Note: the PDK is modified. The flow below ran on IHP SG13G2 with a modified .lib file, in which the cells' delays, pin capacitances and power were randomly rescaled. The results are therefore not those of the original IHP SG13G2. The other PDK files (.lef, .gds, wire RC) are unchanged.

==> src/rtl/regmap_arb_pkg.sv <==
// Shared types and constants for the register-map access arbiter.
package regmap_arb_pkg;

    // Default widths of the register map this arbiter usually fronts.
    localparam int unsigned ADDR_W_DEF = 8;
    localparam int unsigned DATA_W_DEF = 16;

    // Width of the saturating error-response counter.
    localparam int unsigned ERR_CNT_W  = 8;

    // Transaction sequencer states.
    typedef enum logic [1:0] {
        ARB_IDLE  = 2'd0,
        ARB_ISSUE = 2'd1,
        ARB_GAP   = 2'd2
    } arb_state_e;

    // One register-map transaction as seen by a requester.
    typedef struct packed {
        logic                  we;
        logic [ADDR_W_DEF-1:0] addr;
        logic [DATA_W_DEF-1:0] wdata;
    } reg_txn_t;

endpackage

==> src/rtl/rr_arbiter.sv <==
// Combinational round-robin arbiter: scans the request vector starting at
// ptr and grants the first active requester. No grant while enable is low.
module rr_arbiter #(
    parameter  int unsigned NUM_REQ = 4,
    localparam int unsigned IDX_W   = (NUM_REQ > 1) ? $clog2(NUM_REQ) : 1
) (
    input  logic [NUM_REQ-1:0] req,
    input  logic [IDX_W-1:0]   ptr,
    input  logic               enable,
    output logic [NUM_REQ-1:0] gnt,
    output logic [IDX_W-1:0]   idx
);

    logic             found;
    int               sum;
    logic [IDX_W-1:0] cand;

    // Walk the requesters in priority order ptr, ptr+1, ... wrapping at NUM_REQ.
    always_comb begin
        gnt   = '0;
        idx   = '0;
        found = 1'b0;
        sum   = 0;
        cand  = '0;
        for (int i = 0; i < int'(NUM_REQ); i++) begin
            sum = int'(ptr) + i;
            if (sum >= int'(NUM_REQ)) begin
                sum = sum - int'(NUM_REQ);
            end
            cand = IDX_W'(sum);
            if (enable && !found && req[cand]) begin
                found     = 1'b1;
                gnt[cand] = 1'b1;
                idx       = cand;
            end
        end
    end

endmodule

==> src/rtl/regmap_access_arbiter.sv <==
// Shares one register-map access port among NUM_REQ requesters. Requests
// are granted round-robin, one transaction at a time; the map strobes are
// held until ack, err or a local timeout, then a one-cycle gap carries the
// tagged response back and lets the map's hazard/timeout logic re-arm.
module regmap_access_arbiter
    import regmap_arb_pkg::*;
#(
    parameter  int unsigned NUM_REQ    = 4,
    parameter  int unsigned ADDR_WIDTH = 8,
    parameter  int unsigned DATA_WIDTH = 16,
    parameter  int unsigned WAIT_LIMIT = 40,
    localparam int unsigned ID_WIDTH   = (NUM_REQ > 1) ? $clog2(NUM_REQ) : 1
) (
    input  logic                             clk_i,
    input  logic                             rst_ni,
    input  logic [NUM_REQ-1:0]               req_valid_i,
    input  logic [NUM_REQ-1:0]               req_we_i,
    input  logic [NUM_REQ*ADDR_WIDTH-1:0]    req_addr_i,
    input  logic [NUM_REQ*DATA_WIDTH-1:0]    req_wdata_i,
    output logic [NUM_REQ-1:0]               req_ready_o,
    output logic                             rsp_valid_o,
    output logic [ID_WIDTH-1:0]              rsp_id_o,
    output logic [DATA_WIDTH-1:0]            rsp_rdata_o,
    output logic                             rsp_err_o,
    output logic                             rsp_timeout_o,
    output logic [ADDR_WIDTH-1:0]            reg_addr_o,
    output logic                             reg_rd_req_o,
    output logic                             reg_wr_req_o,
    output logic [DATA_WIDTH-1:0]            reg_wr_data_o,
    input  logic [DATA_WIDTH-1:0]            reg_rd_data_i,
    input  logic                             reg_ack_i,
    input  logic                             reg_err_i,
    output logic                             busy_o,
    output logic [ERR_CNT_W-1:0]             err_cnt_o
);

    // Timer must be able to count up to WAIT_LIMIT on the final ISSUE cycle.
    localparam int unsigned TIMER_W = $clog2(WAIT_LIMIT + 1);

    arb_state_e            state;
    arb_state_e            state_nxt;

    logic [NUM_REQ-1:0]    gnt;
    logic [ID_WIDTH-1:0]   gnt_idx;
    logic                  any_gnt;
    logic                  arb_en;
    logic [ID_WIDTH-1:0]   ptr;
    logic [ID_WIDTH-1:0]   ptr_nxt;

    logic [ID_WIDTH-1:0]   hold_id;
    logic                  hold_we;
    logic [ADDR_WIDTH-1:0] hold_addr;
    logic [DATA_WIDTH-1:0] hold_wdata;

    logic [TIMER_W-1:0]    timer;
    logic                  timer_expired;
    logic                  issue_done;

    // Error counter increment that sticks at all-ones instead of wrapping.
    function automatic logic [ERR_CNT_W-1:0] sat_inc(input logic [ERR_CNT_W-1:0] v);
        return (&v) ? v : v + ERR_CNT_W'(1);
    endfunction

    // Arbitration is only live while idle; otherwise no ready is issued.
    assign arb_en  = (state == ARB_IDLE);
    assign any_gnt = |gnt;

    rr_arbiter #(
        .NUM_REQ (NUM_REQ)
    ) u_rr_arbiter (
        .req    (req_valid_i),
        .ptr    (ptr),
        .enable (arb_en),
        .gnt    (gnt),
        .idx    (gnt_idx)
    );

    // The requester after the winner gets top priority next time.
    assign ptr_nxt = (gnt_idx == ID_WIDTH'(NUM_REQ - 1)) ? '0 : gnt_idx + ID_WIDTH'(1);

    // Timer equals the number of ISSUE cycles already completed.
    assign timer_expired = (timer == TIMER_W'(WAIT_LIMIT - 1));
    assign issue_done    = reg_ack_i | reg_err_i | timer_expired;

    // State register; reset drops the strobes at once since they decode state.
    always_ff @(posedge clk_i or negedge rst_ni) begin
        if (!rst_ni) begin
            state <= ARB_IDLE;
        end else begin
            state <= state_nxt;
        end
    end

    // Next-state decode: IDLE -> ISSUE on any request, ISSUE -> GAP on completion.
    always_comb begin
        state_nxt = state;
        unique case (state)
            ARB_IDLE: begin
                if (|req_valid_i) begin
                    state_nxt = ARB_ISSUE;
                end
            end
            ARB_ISSUE: begin
                if (issue_done) begin
                    state_nxt = ARB_GAP;
                end
            end
            ARB_GAP: begin
                state_nxt = ARB_IDLE;
            end
            default: begin
                state_nxt = ARB_IDLE;
            end
        endcase
    end

    // Output decode: ready while idle, map strobes while issuing, response in the gap.
    always_comb begin
        req_ready_o   = '0;
        reg_rd_req_o  = 1'b0;
        reg_wr_req_o  = 1'b0;
        reg_addr_o    = '0;
        reg_wr_data_o = '0;
        rsp_valid_o   = 1'b0;
        busy_o        = 1'b1;
        unique case (state)
            ARB_IDLE: begin
                req_ready_o = gnt;
                busy_o      = 1'b0;
            end
            ARB_ISSUE: begin
                reg_addr_o    = hold_addr;
                reg_wr_data_o = hold_wdata;
                reg_rd_req_o  = ~hold_we;
                reg_wr_req_o  = hold_we;
            end
            ARB_GAP: begin
                rsp_valid_o = 1'b1;
            end
            default: begin
                busy_o = 1'b0;
            end
        endcase
    end

    // Winner's payload is latched on grant and held for the whole ISSUE phase.
    always_ff @(posedge clk_i) begin
        if (arb_en && any_gnt) begin
            hold_we    <= req_we_i[gnt_idx];
            hold_addr  <= req_addr_i[gnt_idx*ADDR_WIDTH +: ADDR_WIDTH];
            hold_wdata <= req_wdata_i[gnt_idx*DATA_WIDTH +: DATA_WIDTH];
        end
    end

    // Round-robin pointer and response tag advance only when a grant is made.
    always_ff @(posedge clk_i or negedge rst_ni) begin
        if (!rst_ni) begin
            ptr     <= '0;
            hold_id <= '0;
        end else if (arb_en && any_gnt) begin
            ptr     <= ptr_nxt;
            hold_id <= gnt_idx;
        end
    end

    // ISSUE-cycle timer: counts while issuing, cleared in the gap.
    always_ff @(posedge clk_i or negedge rst_ni) begin
        if (!rst_ni) begin
            timer <= '0;
        end else if (state == ARB_ISSUE) begin
            timer <= timer + TIMER_W'(1);
        end else if (state == ARB_GAP) begin
            timer <= '0;
        end
    end

    // Response capture on ISSUE exit; ack beats err, err beats the local timeout.
    always_ff @(posedge clk_i or negedge rst_ni) begin
        if (!rst_ni) begin
            rsp_id_o      <= '0;
            rsp_rdata_o   <= '0;
            rsp_err_o     <= 1'b0;
            rsp_timeout_o <= 1'b0;
        end else if ((state == ARB_ISSUE) && issue_done) begin
            rsp_id_o <= hold_id;
            if (reg_ack_i) begin
                rsp_rdata_o   <= hold_we ? '0 : reg_rd_data_i;
                rsp_err_o     <= 1'b0;
                rsp_timeout_o <= 1'b0;
            end else if (reg_err_i) begin
                rsp_rdata_o   <= '0;
                rsp_err_o     <= 1'b1;
                rsp_timeout_o <= 1'b0;
            end else begin
                rsp_rdata_o   <= '0;
                rsp_err_o     <= 1'b1;
                rsp_timeout_o <= 1'b1;
            end
        end
    end

    // Error responses are tallied as they are delivered in the gap.
    always_ff @(posedge clk_i or negedge rst_ni) begin
        if (!rst_ni) begin
            err_cnt_o <= '0;
        end else if ((state == ARB_GAP) && rsp_err_o) begin
            err_cnt_o <= sat_inc(err_cnt_o);
        end
    end

endmodule

==> config.mk <==
export PLATFORM = ihp-sg13g2
export DESIGN_NAME = regmap_access_arbiter
export DESIGN_NICKNAME = d
export VERILOG_FILES = /design/src/rtl/regmap_arb_pkg.sv /design/src/rtl/rr_arbiter.sv /design/src/rtl/regmap_access_arbiter.sv
export SDC_FILE = /design/constraint.sdc
export NUM_CORES = 1
export LEC_CHECK = 0
export CORE_ASPECT_RATIO = 0.75
export CORE_UTILIZATION = 65
export CTS_BUF_LIST = sg13g2_buf_8
export DETAILED_ROUTE_END_ITERATION = 12
export DONT_BUFFER_PORTS = 1
export HOLD_SLACK_MARGIN = 0.08
export LIB_FILES = /design/modified/sg13g2_stdcell_typ_1p20V_25C.lib
export PLACE_DENSITY = 0.84
export SLEW_MARGIN = 20
export SYNTH_ARGS = -nofsm -noshare
export SYNTH_HDL_FRONTEND = slang
export SYNTH_SLANG_ARGS = --single-unit
==> constraint.sdc <==
create_clock -name clk_i -period 2.23 [get_ports clk_i]
set_clock_uncertainty 0.05 [all_clocks]
set_input_delay 0.446 -clock clk_i [delete_from_list [all_inputs] [get_ports clk_i]]
set_output_delay 0.446 -clock clk_i [all_outputs]
set_load 0.005 [all_outputs]
==> ihp-sg13g2_excerpts/config.mk <==
# Excerpt of ihp-sg13g2/config.mk
# The design's config.mk overrides what is set with ?=.
export DONT_USE_CELLS += \
sg13g2_lgcp_1 \
sg13g2_sighold \
sg13g2_slgcp_1 \
sg13g2_dfrbp_2
export IO_PLACER_V ?= Metal2
export IO_PLACER_H ?= Metal3
export MIN_ROUTING_LAYER    ?= Metal2
export MAX_ROUTING_LAYER    ?= Metal5
==> ihp-sg13g2_excerpts/tech.lef <==
# Excerpt of ihp-sg13g2/lef/sg13g2_tech.lef
LAYER Metal2
  TYPE ROUTING ;
  DIRECTION VERTICAL ;
  PITCH 0.48 ;
  WIDTH 0.20 ;
END Metal2
LAYER Metal3
  TYPE ROUTING ;
  DIRECTION HORIZONTAL ;
  PITCH 0.42 ;
  WIDTH 0.20 ;
END Metal3
LAYER Metal4
  TYPE ROUTING ;
  DIRECTION VERTICAL ;
  PITCH 0.48 ;
  WIDTH 0.20 ;
END Metal4
LAYER Metal5
  TYPE ROUTING ;
  DIRECTION HORIZONTAL ;
  PITCH 0.42 ;
  WIDTH 0.20 ;
END Metal5
# Excerpt of ihp-sg13g2/lef/sg13g2_stdcell.lef
SITE CoreSite
  CLASS CORE ;
  SIZE 0.48 BY 3.78 ;
END CoreSite
==> ihp-sg13g2_excerpts/setRC.tcl <==
# Excerpt of ihp-sg13g2/setRC.tcl
# Resistance in kohm and capacitance in pF, per um of wire. Final timing uses extracted values instead.
set_layer_rc -layer Metal2 -resistance 2.53519E-03 -capacitance 1.69121E-04
set_layer_rc -layer Metal3 -resistance 1.54329E-03 -capacitance 1.82832E-04
set_layer_rc -layer Metal4 -resistance 6.31424E-04 -capacitance 1.66454E-04
set_layer_rc -layer Metal5 -resistance 6.84051E-04 -capacitance 8.57431E-05
set_wire_rc -signal -resistance 2.07259E-03 -capacitance 1.73072E-04
set_wire_rc -clock -resistance 2.48603E-03 -capacitance 1.44812E-04
==> ihp-sg13g2_excerpts/modified/cells.lib <==
/* modified .lib: these are not the original PDK's values */
/* An excerpt, not the whole library; the values are the modified ones that the flow read. It holds,
   for a selection of cell families, the type with the most instances after synthesis of run 1. It
   also covers part of the worst setup path after layout of run 1. Delay tables are given for some
   arcs of that path, cut to the rows and columns near its slews and loads. Where several tables fit
   an arc's edges, the slowest sets its delay; tables that set no delay on this path are left out.
   Further tables are examples, with their first few index points only. Other cells, attributes and
   tables are omitted. */
/* /design/modified/sg13g2_stdcell_typ_1p20V_25C.lib (modified) */
library (sg13g2_stdcell_typ_1p20V_25C) {
  delay_model : table_lookup;
  capacitive_load_unit (1,pf);
  leakage_power_unit : "1pW";
  time_unit : "1ns";
  voltage_unit : "1V";
  nom_voltage : 1.2;
  power_lut_template (POWER_7x7ds1) {
    variable_1 : input_transition_time;
    variable_2 : total_output_net_capacitance;
  }
  lu_table_template (TIMING_DELAY_7x7ds1) {
    variable_1 : input_net_transition;
    variable_2 : total_output_net_capacitance;
  }
  power_lut_template (passive_POWER_7x1ds1) {
    variable_1 : input_transition_time;
  }
  cell (sg13g2_a221oi_1) {
    area : 14.5152;
    cell_leakage_power : 250.991;
    pin (Y) {
      direction : "output";
      function : "!((A1*A2)+(B1*B2)+C1)";
      timing () {
        related_pin : "A2";
        timing_sense : negative_unate;
        timing_type : combinational;
        when : "(A1 * B1 * !B2 * !C1)";
        cell_rise (TIMING_DELAY_7x7ds1) {
          index_1 ("0.0186, 0.0966");
          index_2 ("0.001, 0.0234, 0.039");
          values ( \
            "0.158952, 0.426494, 0.610382", \
            "0.19951, 0.468736, 0.652902" \
          );
        }
      }
      internal_power () {
        related_pin : "C1";
        rise_power (POWER_7x7ds1) {
          index_1 ("0.0186, 0.0966, 0.174");
          index_2 ("0.001, 0.0234");
          values ( \
            "0.00220056, 0.00238506", \
            "0.00211596, 0.00224395", \
            "0.00219543, 0.00224687" \
          );
        }
      }
    }
    pin (A1) {
      direction : "input";
      capacitance : 0.00228424;
    }
    pin (A2) {
      direction : "input";
      capacitance : 0.0023119;
    }
    pin (B1) {
      direction : "input";
      capacitance : 0.00225189;
    }
    pin (B2) {
      direction : "input";
      capacitance : 0.00232585;
    }
    pin (C1) {
      direction : "input";
      capacitance : 0.00219904;
    }
  }
  cell (sg13g2_and3_1) {
    area : 12.7008;
    cell_leakage_power : 202.394;
    pin (X) {
      direction : "output";
      function : "(A*B*C)";
      timing () {
        related_pin : "A";
        timing_sense : positive_unate;
        timing_type : combinational;
        cell_rise (TIMING_DELAY_7x7ds1) {
          index_1 ("0.0186, 0.0966");
          index_2 ("0.001, 0.0234, 0.039");
          values ( \
            "0.119568, 0.220126, 0.278596", \
            "0.161861, 0.263098, 0.321952" \
          );
        }
      }
      internal_power () {
        related_pin : "C";
        rise_power (POWER_7x7ds1) {
          index_1 ("0.0186, 0.0966, 0.174");
          index_2 ("0.001, 0.0234");
          values ( \
            "0.0092932, 0.00962559", \
            "0.00909211, 0.00942632", \
            "0.0090568, 0.00930184" \
          );
        }
      }
    }
    pin (A) {
      direction : "input";
      capacitance : 0.00276393;
    }
    pin (B) {
      direction : "input";
      capacitance : 0.00274071;
    }
    pin (C) {
      direction : "input";
      capacitance : 0.0027495;
    }
  }
  cell (sg13g2_buf_1) {
    area : 7.2576;
    pin (X) {
      direction : "output";
      function : "A";
      timing () {
        related_pin : "A";
        timing_sense : positive_unate;
        timing_type : combinational;
        cell_fall (TIMING_DELAY_7x7ds1) {
          index_1 ("0.0186, 0.0966");
          index_2 ("0.001, 0.0234, 0.039");
          values ( \
            "0.063238, 0.129469, 0.171329", \
            "0.102578, 0.170563, 0.212502" \
          );
        }
      }
    }
    pin (A) {
      direction : "input";
      capacitance : 0.00208232;
    }
  }
  cell (sg13g2_buf_2) {
    area : 9.072;
    cell_leakage_power : 197.884;
    pin (X) {
      direction : "output";
      function : "A";
      timing () {
        related_pin : "A";
        timing_sense : positive_unate;
        timing_type : combinational;
        cell_rise (TIMING_DELAY_7x7ds1) {
          index_1 ("0.0186, 0.0966, 0.174");
          index_2 ("0.001, 0.0468");
          values ( \
            "0.067282, 0.151442", \
            "0.11221, 0.197668", \
            "0.14128, 0.228515" \
          );
        }
      }
    }
    pin (A) {
      direction : "input";
      capacitance : 0.00240972;
    }
  }
  cell (sg13g2_dfrbpq_1) {
    area : 48.9888;
    cell_leakage_power : 1128.24;
    pin (Q) {
      direction : "output";
      function : "IQ";
      timing () {
        related_pin : "CLK";
        timing_sense : non_unate;
        timing_type : rising_edge;
        cell_fall (TIMING_DELAY_7x7ds1) {
          index_1 ("0.0186, 0.0966");
          index_2 ("0.001, 0.0234");
          values ( \
            "0.253027, 0.342954", \
            "0.314706, 0.404839" \
          );
        }
      }
    }
    pin (CLK) {
      direction : "input";
      capacitance : 0.0026035;
      internal_power () {
        rise_power (passive_POWER_7x1ds1) {
          index_1 ("0.0186, 0.0966");
          values ( \
            "0.0107154, 0.0103407" \
          );
        }
      }
    }
    pin (D) {
      direction : "input";
      capacitance : 0.00133444;
    }
    pin (RESET_B) {
      direction : "input";
      capacitance : 0.00478146;
    }
    ff (IQ,IQN) {
      clear : "RESET_B'";
      clocked_on : "CLK";
      next_state : "D";
    }
  }
  cell (sg13g2_inv_1) {
    area : 5.4432;
    cell_leakage_power : 79.384;
    pin (Y) {
      direction : "output";
      function : "!(A)";
      timing () {
        related_pin : "A";
        timing_sense : negative_unate;
        timing_type : combinational;
        cell_rise (TIMING_DELAY_7x7ds1) {
          index_1 ("0.0186, 0.0966, 0.174");
          index_2 ("0.001, 0.0234");
          values ( \
            "0.0353713, 0.146023", \
            "0.0685134, 0.219092", \
            "0.08507, 0.276972" \
          );
        }
      }
    }
    pin (A) {
      direction : "input";
      capacitance : 0.00252336;
    }
  }
  cell (sg13g2_mux2_1) {
    area : 18.144;
    cell_leakage_power : 438.483;
    pin (X) {
      direction : "output";
      function : "(!S*A0)+(S*A1)";
      timing () {
        related_pin : "A0";
        timing_sense : positive_unate;
        timing_type : combinational;
        cell_rise (TIMING_DELAY_7x7ds1) {
          index_1 ("0.0186, 0.0966");
          index_2 ("0.001, 0.0234");
          values ( \
            "0.111978, 0.212073", \
            "0.162314, 0.262881" \
          );
        }
      }
    }
    pin (A0) {
      direction : "input";
      capacitance : 0.00225225;
    }
    pin (A1) {
      direction : "input";
      capacitance : 0.00233653;
    }
    pin (S) {
      direction : "input";
      capacitance : 0.00409075;
    }
  }
  cell (sg13g2_nand2_1) {
    area : 7.2576;
    cell_leakage_power : 154.367;
    pin (Y) {
      direction : "output";
      function : "!(A*B)";
    }
    pin (A) {
      direction : "input";
      capacitance : 0.00256848;
    }
    pin (B) {
      direction : "input";
      capacitance : 0.00265053;
    }
  }
  cell (sg13g2_nand2_2) {
    area : 10.8864;
    pin (Y) {
      direction : "output";
      function : "!(A*B)";
      timing () {
        related_pin : "B";
        timing_sense : negative_unate;
        timing_type : combinational;
        cell_fall (TIMING_DELAY_7x7ds1) {
          index_1 ("0.0186, 0.0966");
          index_2 ("0.001, 0.0468");
          values ( \
            "0.0338752, 0.134517", \
            "0.0579291, 0.171855" \
          );
        }
      }
    }
    pin (A) {
      direction : "input";
      capacitance : 0.00497654;
    }
    pin (B) {
      direction : "input";
      capacitance : 0.00508469;
    }
  }
  cell (sg13g2_nor2_1) {
    area : 7.2576;
    cell_leakage_power : 148.433;
    pin (Y) {
      direction : "output";
      function : "!(A+B)";
    }
    pin (A) {
      direction : "input";
      capacitance : 0.00322312;
    }
    pin (B) {
      direction : "input";
      capacitance : 0.0030942;
    }
  }
  cell (sg13g2_nor2b_1) {
    area : 9.072;
    pin (Y) {
      direction : "output";
      function : "!(A+!B_N)";
      timing () {
        related_pin : "B_N";
        timing_sense : positive_unate;
        timing_type : combinational;
        cell_fall (TIMING_DELAY_7x7ds1) {
          index_1 ("0.0966, 0.174");
          index_2 ("0.001, 0.0234");
          values ( \
            "0.119098, 0.190269", \
            "0.14584, 0.218276" \
          );
        }
      }
    }
    pin (A) {
      direction : "input";
      capacitance : 0.00309889;
    }
    pin (B_N) {
      direction : "input";
      capacitance : 0.00240189;
    }
  }
  cell (sg13g2_o21ai_1) {
    area : 9.072;
    cell_leakage_power : 182.362;
    pin (Y) {
      direction : "output";
      function : "!((A1+A2)*B1)";
      timing () {
        related_pin : "A1";
        timing_sense : negative_unate;
        timing_type : combinational;
        cell_rise (TIMING_DELAY_7x7ds1) {
          index_1 ("0.0186, 0.0966");
          index_2 ("0.001, 0.0234, 0.039");
          values ( \
            "0.0621626, 0.207973, 0.307815", \
            "0.0886739, 0.23811, 0.338215" \
          );
        }
      }
    }
    pin (A1) {
      direction : "input";
      capacitance : 0.0030344;
    }
    pin (A2) {
      direction : "input";
      capacitance : 0.00300654;
    }
    pin (B1) {
      direction : "input";
      capacitance : 0.00288867;
    }
  }
  cell (sg13g2_or2_1) {
    area : 9.072;
    cell_leakage_power : 166.598;
    pin (X) {
      direction : "output";
      function : "(A+B)";
      timing () {
        related_pin : "A";
        timing_sense : positive_unate;
        timing_type : combinational;
        cell_rise (TIMING_DELAY_7x7ds1) {
          index_1 ("0.0186, 0.0966, 0.174");
          index_2 ("0.001, 0.0234, 0.039");
          values ( \
            "0.054112, 0.117447, 0.159143", \
            "0.0897892, 0.153627, 0.195373", \
            "0.112797, 0.177469, 0.219177" \
          );
        }
      }
    }
    pin (A) {
      direction : "input";
      capacitance : 0.00227125;
    }
    pin (B) {
      direction : "input";
      capacitance : 0.00211335;
    }
  }
  cell (sg13g2_tiehi) {
    area : 7.2576;
    cell_leakage_power : 94.6477;
    pin (L_HI) {
      direction : "output";
      function : "1";
    }
  }
  cell (sg13g2_xnor2_1) {
    area : 14.5152;
    cell_leakage_power : 315.523;
    pin (Y) {
      direction : "output";
      function : "!(A^B)";
      timing () {
        related_pin : "A";
        timing_sense : non_unate;
        timing_type : combinational;
        cell_rise (TIMING_DELAY_7x7ds1) {
          index_1 ("0.0186, 0.0966");
          index_2 ("0.001, 0.0234");
          values ( \
            "0.0614676, 0.210649", \
            "0.0925897, 0.246999" \
          );
        }
      }
    }
    pin (A) {
      direction : "input";
      capacitance : 0.00444121;
    }
    pin (B) {
      direction : "input";
      capacitance : 0.00401976;
    }
  }
}
Results with the modified .lib:
; ---- Yosys cells after proc, flatten, opt, wreduce, memory -nomap -nowiden
; Cells that the tools add are included.
; Widths: inputs -> output; s select.
[word_totals]
inputBits = 124
elab_cells = 126
output_inout_bits = 60
reg_bits = 65
[classes]
n_mux = 51
eq_ne = 6
n_bitwise = 7
magnitude_cmp = 13
n_reduce_logical = 25
shift = 2
addsub = 10
[ops]
columns = operator, count
row1 = $shiftx 64x7->16, 1
row2 = $mux 16, 3
row3 = $shiftx 32x6->8, 1
row4 = $mux 2, 11
row5 = $mux 4, 5
row6 = $mux 1, 19
row7 = $lt 2x3->1 const B, 5
row8 = $logic_and 1x1->1, 14
row9 = $mux 6, 2
row10 = $or 4x4->4, 3
row11 = $bmux 1 s2, 5
row12 = $ge 3x3->1 const B, 3
row13 = $add 8x1->8 const B, 1
row14 = $demux 1 s2, 4
row15 = $ge 2x1->1 const B, 4
row16 = $mux 8, 1
row17 = $reduce_and 8->1, 1
row18 = $reduce_or 4->1, 2
row19 = $sub 2x1->2 const B, 4
row20 = $add 2x2->3 const B, 2
row21 = $add 6x1->6 const B, 1
row22 = $eq 6x6->1 const B, 1
row23 = $eq 2x2->1 const B, 2
row24 = $pmux 2 s2, 1
row25 = 13 further kinds, 18

; ---- Longest topological paths before layout
; Gate-level depths: netlist of run 1.
[depth]
depth_word = 20
depth_mapped = 9
depth_no_buf = 5

; ---- Hierarchy
; From an unflattened synthesis of run 1, not the netlist that was laid out.
[unflattened]
hier_cells = 346
hier_area_um2 = 6791.1
[modules_own_cells]
columns = module, area_per_inst_um2, seq_area_each_um2, cells_each, instances
row1 = regmap_access_arbiter, 6419.3, 3184.3, 311, 1
row2 = rr_arbiter, 371.8, 0.0, 35, 1

; ---- Worst setup path after synthesis of run 1
; No wires, ideal clock.
[synth_path]
path_type = flip-flop to output port
from = register ptr[1]
to = output port req_ready_o[3]
arrival_ps = 1313
stages_incl_launch_ff = 9
path_slack_ps = 421
t_required_ps = 1734
n_path_buf = 4
cell_sequence = dfrbpq_1 -> buf_8 -> mux2_1 -> a221oi_1 -> buf_4 -> nand2_2 -> buf_8 -> buf_8 -> nor2_1
[synth_via]
elab_chain_cells = 19
word_cells_on_any_way = 64
cone_classes = add/sub: 7 / order compare: 12 / mux: 28 / bitwise: 3 / reduce/logical: 14
[synth_lines]
columns = item, line_no
row1 = from (decl), regmap_access_arbiter.sv:47  ; logic [ID_WIDTH-1:0] ptr;
row2 = from (signal assigned), regmap_access_arbiter.sv:161  ; ptr <= ptr_nxt;
row3 = "parallel branches: the longest is 17 deep, another holds $add 2x1->3", n/a
row4 = $mux 4 *, rr_arbiter.sv:31  ; if (enable && !found && req[cand]) begin
row5 = $mux 4 *, regmap_access_arbiter.sv:126  ; unique case (state)
row6 = to (decl), regmap_access_arbiter.sv:20  ; output logic [NUM_REQ-1:0] req_ready_o,
; Every way passes the cells marked *. The select of a mux whose other input is x is not followed.

; ---- Final worst setup path of run 1
[layout_path]
from = register ptr[1]
to = register hold_addr[4]
[layout_via]
elab_chain_cells = 20
word_cells_on_any_way = 70
cone_classes = add/sub: 7 / order compare: 12 / shift: 1 / mux: 31 / bitwise: 3 / reduce/logical: 16
[layout_lines]
columns = item, line_no
row1 = "parallel branches: the longest is 20 deep, another holds $add 2x1->3", n/a
row2 = to (signal assigned), regmap_access_arbiter.sv:150  ; hold_addr <= req_addr_i[gnt_idx*ADDR_WIDTH +: ADDR_WIDTH];
row3 = to (decl), regmap_access_arbiter.sv:52  ; logic [ADDR_WIDTH-1:0] hold_addr;
; Several ways; the timed one is not identified. The select of a mux whose other input is x is not followed.
; A chain may end at the register's enable or synchronous reset.

; ---- The excerpt's cells in the synthesized netlist of run 1
[synth_cell_usage]
columns = lib_cell, count, area_um2
row1 = dfrbpq_1, 65, 3184.3
row2 = a221oi_1, 53, 769.3
row3 = and3_1, 50, 635.0
row4 = nand2_1, 44, 319.3
row5 = o21ai_1, 40, 362.9
row6 = nor2_1, 35, 254.0
row7 = buf_2, 21, 190.5
row8 = buf_1, 17, 123.4
row9 = inv_1, 8, 43.5
row10 = nor2b_1, 5, 45.4
row11 = or2_1, 5, 45.4
row12 = mux2_1, 4, 72.6
row13 = xnor2_1, 4, 58.1
row14 = nand2_2, 1, 10.9
row15 = tiehi, 1, 7.3
row16 = other types (14), 126, 1351.7
row17 = all cells, 479, 7473.5

; ---- Slew, load and delay along the final worst setup path of run 1
; With extracted wires. A load is pins plus wire; the timer also models wire resistance, so a delay can differ from the table's value at that load.
[layout_path_start]
path_type = flip-flop to flip-flop
launch_clk_at_ns = 0.2608
[layout_path_arcs]
columns = lib_cell, pins, edges, wire_delay_in_ns, input_transition_ns, load_cap_pF, cell_delay_ns
row1 = dfrbpq_1, CLK->Q, rise->fall, 0.0000, 0.0332, 0.0078, 0.2920
row2 = buf_1, A->X, fall->fall, 0.0000, 0.0541, 0.0306, 0.1674
row3 = nor2b_1, B_N->Y, fall->fall, 0.0002, 0.1208, 0.0040, 0.1371
row4 = a221oi_1, A2->Y, fall->rise, 0.0000, 0.0374, 0.0041, 0.2057
row5 = buf_2, A->X, rise->rise, 0.0000, 0.1666, 0.0306, 0.1946
row6 = nand2_2, B->Y, rise->fall, 0.0005, 0.0897, 0.0359, 0.1415
row7 = buf_2, A->X, fall->fall, 0.0003, 0.1848, 0.0327, 0.2020
row8 = buf_1, A->X, fall->fall, 0.0002, 0.0787, 0.0111, 0.1240
row9 = a221oi_1, A2->Y, fall->rise, 0.0001, 0.0530, 0.0077, 0.2567
row10 = a221oi_1, C1->Y, rise->fall, 0.0001, 0.2211, 0.0042, 0.1127
[layout_path_end]
arrival_ns = 2.0961
t_required_ns = 2.2102
path_slack_ns = 0.1141

Results with the modified .lib:
==> results of run 1 <==
-- state kept, by name, summed over array words and instances, names as in the netlist --
name / cells
ptr: 2
state: 2
timer: 6
hold_we: 1
err_cnt_o: 8
rsp_id_o: 2
hold_id: 2
rsp_timeout_o: 1
rsp_err_o: 1
hold_wdata: 16
rsp_rdata_o: 16
hold_addr: 8
-- placed cells by master (no fill, tap or decap) --
master,n
inv_2,1
tiehi,25
or2_1,5
mux2_1,4
nor4_1,3
xor2_1,2
nor2b_1,5
a221oi_1,53
buf_2,18
nand3_1,10
a21oi_1,36
dfrbpq_1,64
nand2_1,44
nor2_2,3
nor3_1,10
buf_4,1
and2_1,29
nand2_2,1
xnor2_1,4
dfrbpq_2,1
a21oi_2,1
nand4_1,3
buf_1,53
nand2b_1,6
a21o_1,7
a22oi_1,1
buf_8,20
inv_1,23
and3_1,50
o21ai_1,40
nor2_1,33
-- path summary, 6_finish.rpt --
path                                     start        endpoint  slack [ns]
worst max-delay path                    ptr[1]    hold_addr[4]        0.11
worst min-delay path                 reg_ack_i       rsp_err_o        0.24
worst max register to register          ptr[1]    hold_addr[4]        0.11
worst min register to register  rsp_rdata_o[2]  rsp_rdata_o[2]        0.40
max in group asynchronous               rst_ni      hold_id[0]        1.79
min in group asynchronous               rst_ni        timer[2]        0.29
-- routing by layer --
metal | vias to the layer above | track usage (%) | share of wire [%]
Metal5 | - | 0 | 0.080
Metal4 | 4 | 0.3976 | 5.2
Metal3 | 151 | 18.09 | 45
Metal2 | 1825 | 29.23 | 50
Metal1 | 1893 | - | -
-- report_power, final --
part	internal [W]	switching, W	total, W
clock	0.000535	0.000340	0.000875
sequential	0.00222	0.000228	0.00245
combinational	0.000623	0.00103	0.00165
total	0.00338	0.00159	0.00498
-- critical path, cell delays in order, from the launching register on --
cell and delay, ns:
dfrbpq_1 0.29, buf_1 0.17, nor2b_1 0.14, a221oi_1 0.21, buf_2 0.19, nand2_2 0.14, buf_2 0.20, buf_1 0.12
a221oi_1 0.26, a221oi_1 0.11
-- cells by family (layout without fill, tap and decap cells) --
kind of cell,Yosys count,in the layout,synth area share [%]
simple gates,202,202,25.22
compound gates,138,138,20.98
flops,65,65,42.61
buf+inv,63,116,8.959
xor+xnor,6,6,1.165
mux,4,4,0.9711
other cells,1,25,0.09711
-- stage by stage --
step | setup slack (ns) | hold WS (ns) | cells
2_1_floorplan | 0.4210 | 0.3494 | 503
3_3_place_gp | 0.1811 | 0.3836 | 524
3_5_place_dp | 0.1452 | 0.3876 | 524
4_1_cts | 0.06703 | 0.2256 | 556
5_1_grt | -0.02312 | 0.2118 | 556
6_report | 0.1141 | 0.2440 | 556
-- layout make-up --
class,count,area share (%)
clock buffers,17,4.914
tie cells,25,2.224
repair buffers,75,7.761
multi-input cells,350,44.43
clock inverters,15,1.001
flip-flops and latches,65,39.05
inverters,9,0.6226
-- timing repair --
action,in CTS,in global routing
resized for setup,0,5
setup buffers,0,0
setup endpoints to repair,0,20
==> flow_metrics.tcl, run 1 <==
set metrics [dict create \
    antenna_cells 0 \
    nNetsFinal 667 \
    htree_num_levels 4 \
    synth.distinct_cells 29 \
    ant_nets 0 \
    synth_most_common_cell "dfrbpq_1" \
    max_freq_mhz 472.6 \
    cp-end-kind "flip-flop" \
    ys_top_cells_by_area "dfrbpq_1 43%, a221oi_1 10%, and3_1 8.5%" \
    place.gp.congestion 0.6297 \
    grt_antenna_before_repair 0 \
    wl_metal2_um 8808 \
    startpoint_type "flip-flop" \
    finalHoldViolCount 0 \
    cap_violations 0 \
    dr_wl_metal3_um 7874 \
    initialDrtViolationCount 368 \
    fillers 518 \
    maxSlewViolCount 0 \
    core_um2 11190 \
    clockRootBuffer "buf_8" \
    grt_max_degree 41 \
    via_count 3873 \
    fp.dieW_um 158.8 \
    holdCritPathClass "input port to flip-flop" \
    power.total_w 0.004977 \
    yosysWarnings 1 \
    worstPathRequired_ns 2.21 \
    critPathMaxFanout 8 \
    grt-ovfl-total 0 \
    cts_hold_buffers 0 \
    reg2reg_depth 9 \
    worst_pin_slew_ns 0.3811 \
    numCtsBuffers 17 \
    wirelength_um 17610 \
    p_leak_nw 388.6 \
    finish.utilization_pct 72.91 \
    routed_via_density 6.966 \
    io_pins 184 \
    yosysSeqAreaShare_pct 42.61 \
    place_area_um2 7660 \
    fin_crit_ns 2.116 \
    taps 0 \
    yosys-top-cells-count "65 x dfrbpq_1, 53 x a221oi_1, 50 x and3_1" \
    drc 0 \
    drtPass1Iterations 4 \
    synth_top_area_share_pct 42.61 \
    cts_buffer_depth 2 \
    ys.flop_type "dfrbpq_1" \
    synth_top_cell_by_area "dfrbpq_1" \
    synth_cells 479 \
    fanout_violations 1 \
    rsz0062_at_grt "true" \
    syn2layout_area_growth_pct 9.177 \
    clk_latency_ns 0.27 \
    cts_tree "built" \
    clk_pin_slew_ns 0.04 \
    rows 24 \
    ff_latch_area_um2 3186 \
    die_area_um2 20310 \
    clock_sinks 65 \
    io_buffer_count 0 \
    outcome "complete, but fails checks" \
    ys_ff_latch 65 \
    wl_metal4_um 909 \
    hpwl_um 14120 \
    fin_crit_sh_pct 94.88 \
    holdPathStages 1 \
    grt_pass1_vias 3718 \
    grt_pass1_wl_um 26140 \
    setup.worst_path.class "flip-flop to flip-flop" \
    pwr_density_cell_nw_per_um2 609.9 \
    drive_gt1_share_pct 8.273 \
    fin_area_um2 8159 \
    synth.cell_area_um2 7474 \
    setup_viol 0 \
    syn_area_per_cell_um2 15.60 \
    fin_tns_setup_ns 0 \
    multiInputGateArea_um2 3625 \
    violations "max-fanout violations" \
    ir_worst_vdd_mv 10.79 \
    initial_core_util_pct 66.78 \
    max-slew-margin-rel_pct 84.80 \
    grt.total_usage_pct 11.51 \
    chipHeight_um 127.9 \
    arrival_ns 2.10 \
    route.detailed.wl_per_inst_um 31.67 \
]
Note: power is estimated with default switching activity, not from simulation.
==> run 2: changes to the inputs <==
==> constraint.sdc (replaced) <==
create_clock -name clk_i -period 2 [get_ports clk_i]
set_clock_uncertainty 0.05 [all_clocks]
set_input_delay 0.4 -clock clk_i [delete_from_list [all_inputs] [get_ports clk_i]]
set_output_delay 0.4 -clock clk_i [all_outputs]
set_load 0.005 [all_outputs]
Results with the modified .lib:
==> run 2 against run 1 <==
The run ends with max-fanout violations, negative setup slack unresolved; core utilization increased by 5.8 points; via count increased by 5.6%; hold slack got worse by 0.053 ns; global-route usage increased by 0.45 points; largest cell class unchanged; highest routed layer is now Metal4.
==> flow_metrics.tcl, run 2 (same netlist as run 1, synthesis figures left out) <==
set metrics [dict create \
    grt-ovfl-total 0 \
    taps 0 \
    clock_sinks 65 \
    maxSlewViolCount 0 \
    grt_antenna_before_repair 0 \
    chipHeight_um 127.9 \
    grt_pass1_wl_um 27350 \
    cts_buffer_depth 2 \
    setup.worst_path.class "flip-flop to flip-flop" \
    routed_via_density 7.000 \
    fin_tns_setup_ns -0.2070 \
    via_count 4088 \
    grt_max_degree 41 \
    critPathMaxFanout 8 \
    hpwl_um 14720 \
    clk_pin_slew_ns 0.04 \
    nNetsFinal 695 \
    fanout_violations 1 \
    violations "max-fanout violations, negative setup slack" \
    initialDrtViolationCount 331 \
    wirelength_um 19430 \
    setup_viol 4 \
    syn2layout_area_growth_pct 17.89 \
    holdPathStages 1 \
    finalHoldViolCount 0 \
    route.detailed.wl_per_inst_um 33.26 \
    place.gp.congestion 0.6207 \
    setup_ws_ns -0.07306 \
    holdCritPathClass "input port to flip-flop" \
    rows 24 \
    worst_pin_slew_ns 0.4144 \
    worstPathRequired_ns 1.97 \
    numCtsBuffers 17 \
    cts_tree "built" \
    startpoint_type "flip-flop" \
    io_buffer_count 0 \
    drtPass1Iterations 7 \
    max-slew-margin-rel_pct 83.47 \
    die_area_um2 20310 \
    r2r_setup_slack_ns -0.07 \
    layout_common_cells "63 x dfrbpq_1, 58 x buf_1, 53 x a221oi_1" \
    fp.dieW_um 158.8 \
    grt.total_usage_pct 11.96 \
    clockRootBuffer "buf_8" \
    fin_crit_sh_pct 103.7 \
    p_leak_nw 355.3 \
    htree_num_levels 4 \
    drc 0 \
    power.total_w 0.006184 \
    ant_nets 0 \
    cts_hold_buffers 0 \
    max_freq_mhz 482.4 \
    pwr_density_cell_nw_per_um2 701.9 \
    fillers 426 \
    final_common_cell "dfrbpq_1" \
    core_um2 11190 \
    grt_pass1_vias 3867 \
    cp-end-kind "flip-flop" \
    top_regs "hold_wdata x16, rsp_rdata_o x16" \
    cap_violations 0 \
    io_pins 184 \
    outcome "complete, but fails checks" \
    arrival_ns 2.05 \
    reg2reg_depth 7 \
    clk_latency_ns 0.27 \
    antenna_cells 0 \
    drive_gt1_share_pct 13.53 \
    ir_worst_vdd_mv 18.34 \
    rsz0062_at_grt "true" \
    fin_crit_ns 2.073 \
    initial_core_util_pct 66.78 \
]
run 2: cell count changes in the layout (fill, tap and decap cells not counted), sizes merged:
cell  before  now
buf       92  120
run 2: path summary, 6_finish.rpt:
kind	start	to
min in group asynchronous	rst_ni	timer[3]
worst min register to register	rsp_rdata_o[8]	rsp_rdata_o[8]
worst min-delay path	reg_ack_i	rsp_err_o
worst max register to register	ptr[0]	hold_addr[5]
max in group asynchronous	rst_ni	rsp_rdata_o[4]
worst max-delay path	ptr[0]	hold_addr[5]
run 2: critical path, stage by stage (launching register included):
cell and delay, ns:
dfrbpq_2 0.38, mux2_1 0.30, nor4_2 0.19, o21ai_1 0.15
buf_4 0.17, buf_2 0.15, a221oi_1 0.30, a221oi_1 0.13
run 2: layout make-up:
class	count	area [µm²]	area share [%]
Clock buffer	17	401.0	4.551
Clock inverter	15	81.65	0.9267
Sequential cell	65	3188	36.18
Multi-Input combinational cell	350	3671	41.66
Timing Repair Buffer	103	1232	13.98
Tie cell	25	181.4	2.059
Inverter	9	56.25	0.6384
run 2: through the flow:
stage	hold WS, ns	cell area, µm²	instances	util [%]	setup slack [ns]
after global routing	0.1753	8811	584	78.73	-0.1651
final	0.1907	8811	584	78.73	-0.07306
after CTS	0.1817	8475	577	75.73	-0.006499
after floorplan	0.3494	7648	503	-	0.2204
after global placement	0.3829	7911	539	70.69	0.03819
after detailed placement	0.3880	7925	541	70.82	-0.1098
run 2: where the power goes:
part / total (W) / internal, W / switching [W]
Clock: 0.000977 / 0.000596 / 0.000381
Combinational: 0.00246 / 0.00115 / 0.00131
Sequential: 0.00275 / 0.00248 / 0.000267
run 2: repair_timing:
action	CTS	global route
gates resized for setup	11	36
setup buffers	4	8
setup endpoints to repair	41	44
cloned	0	0
pin swaps	2	35
run 2: metal layers:
metal	up-vias	routed length [µm]	track usage, %
Metal1	1964	-	-
Metal2	1923	9709	31.03
Metal3	201	8413	18.52
Metal4	0	1302	0.1637
Metal5	-	0	0
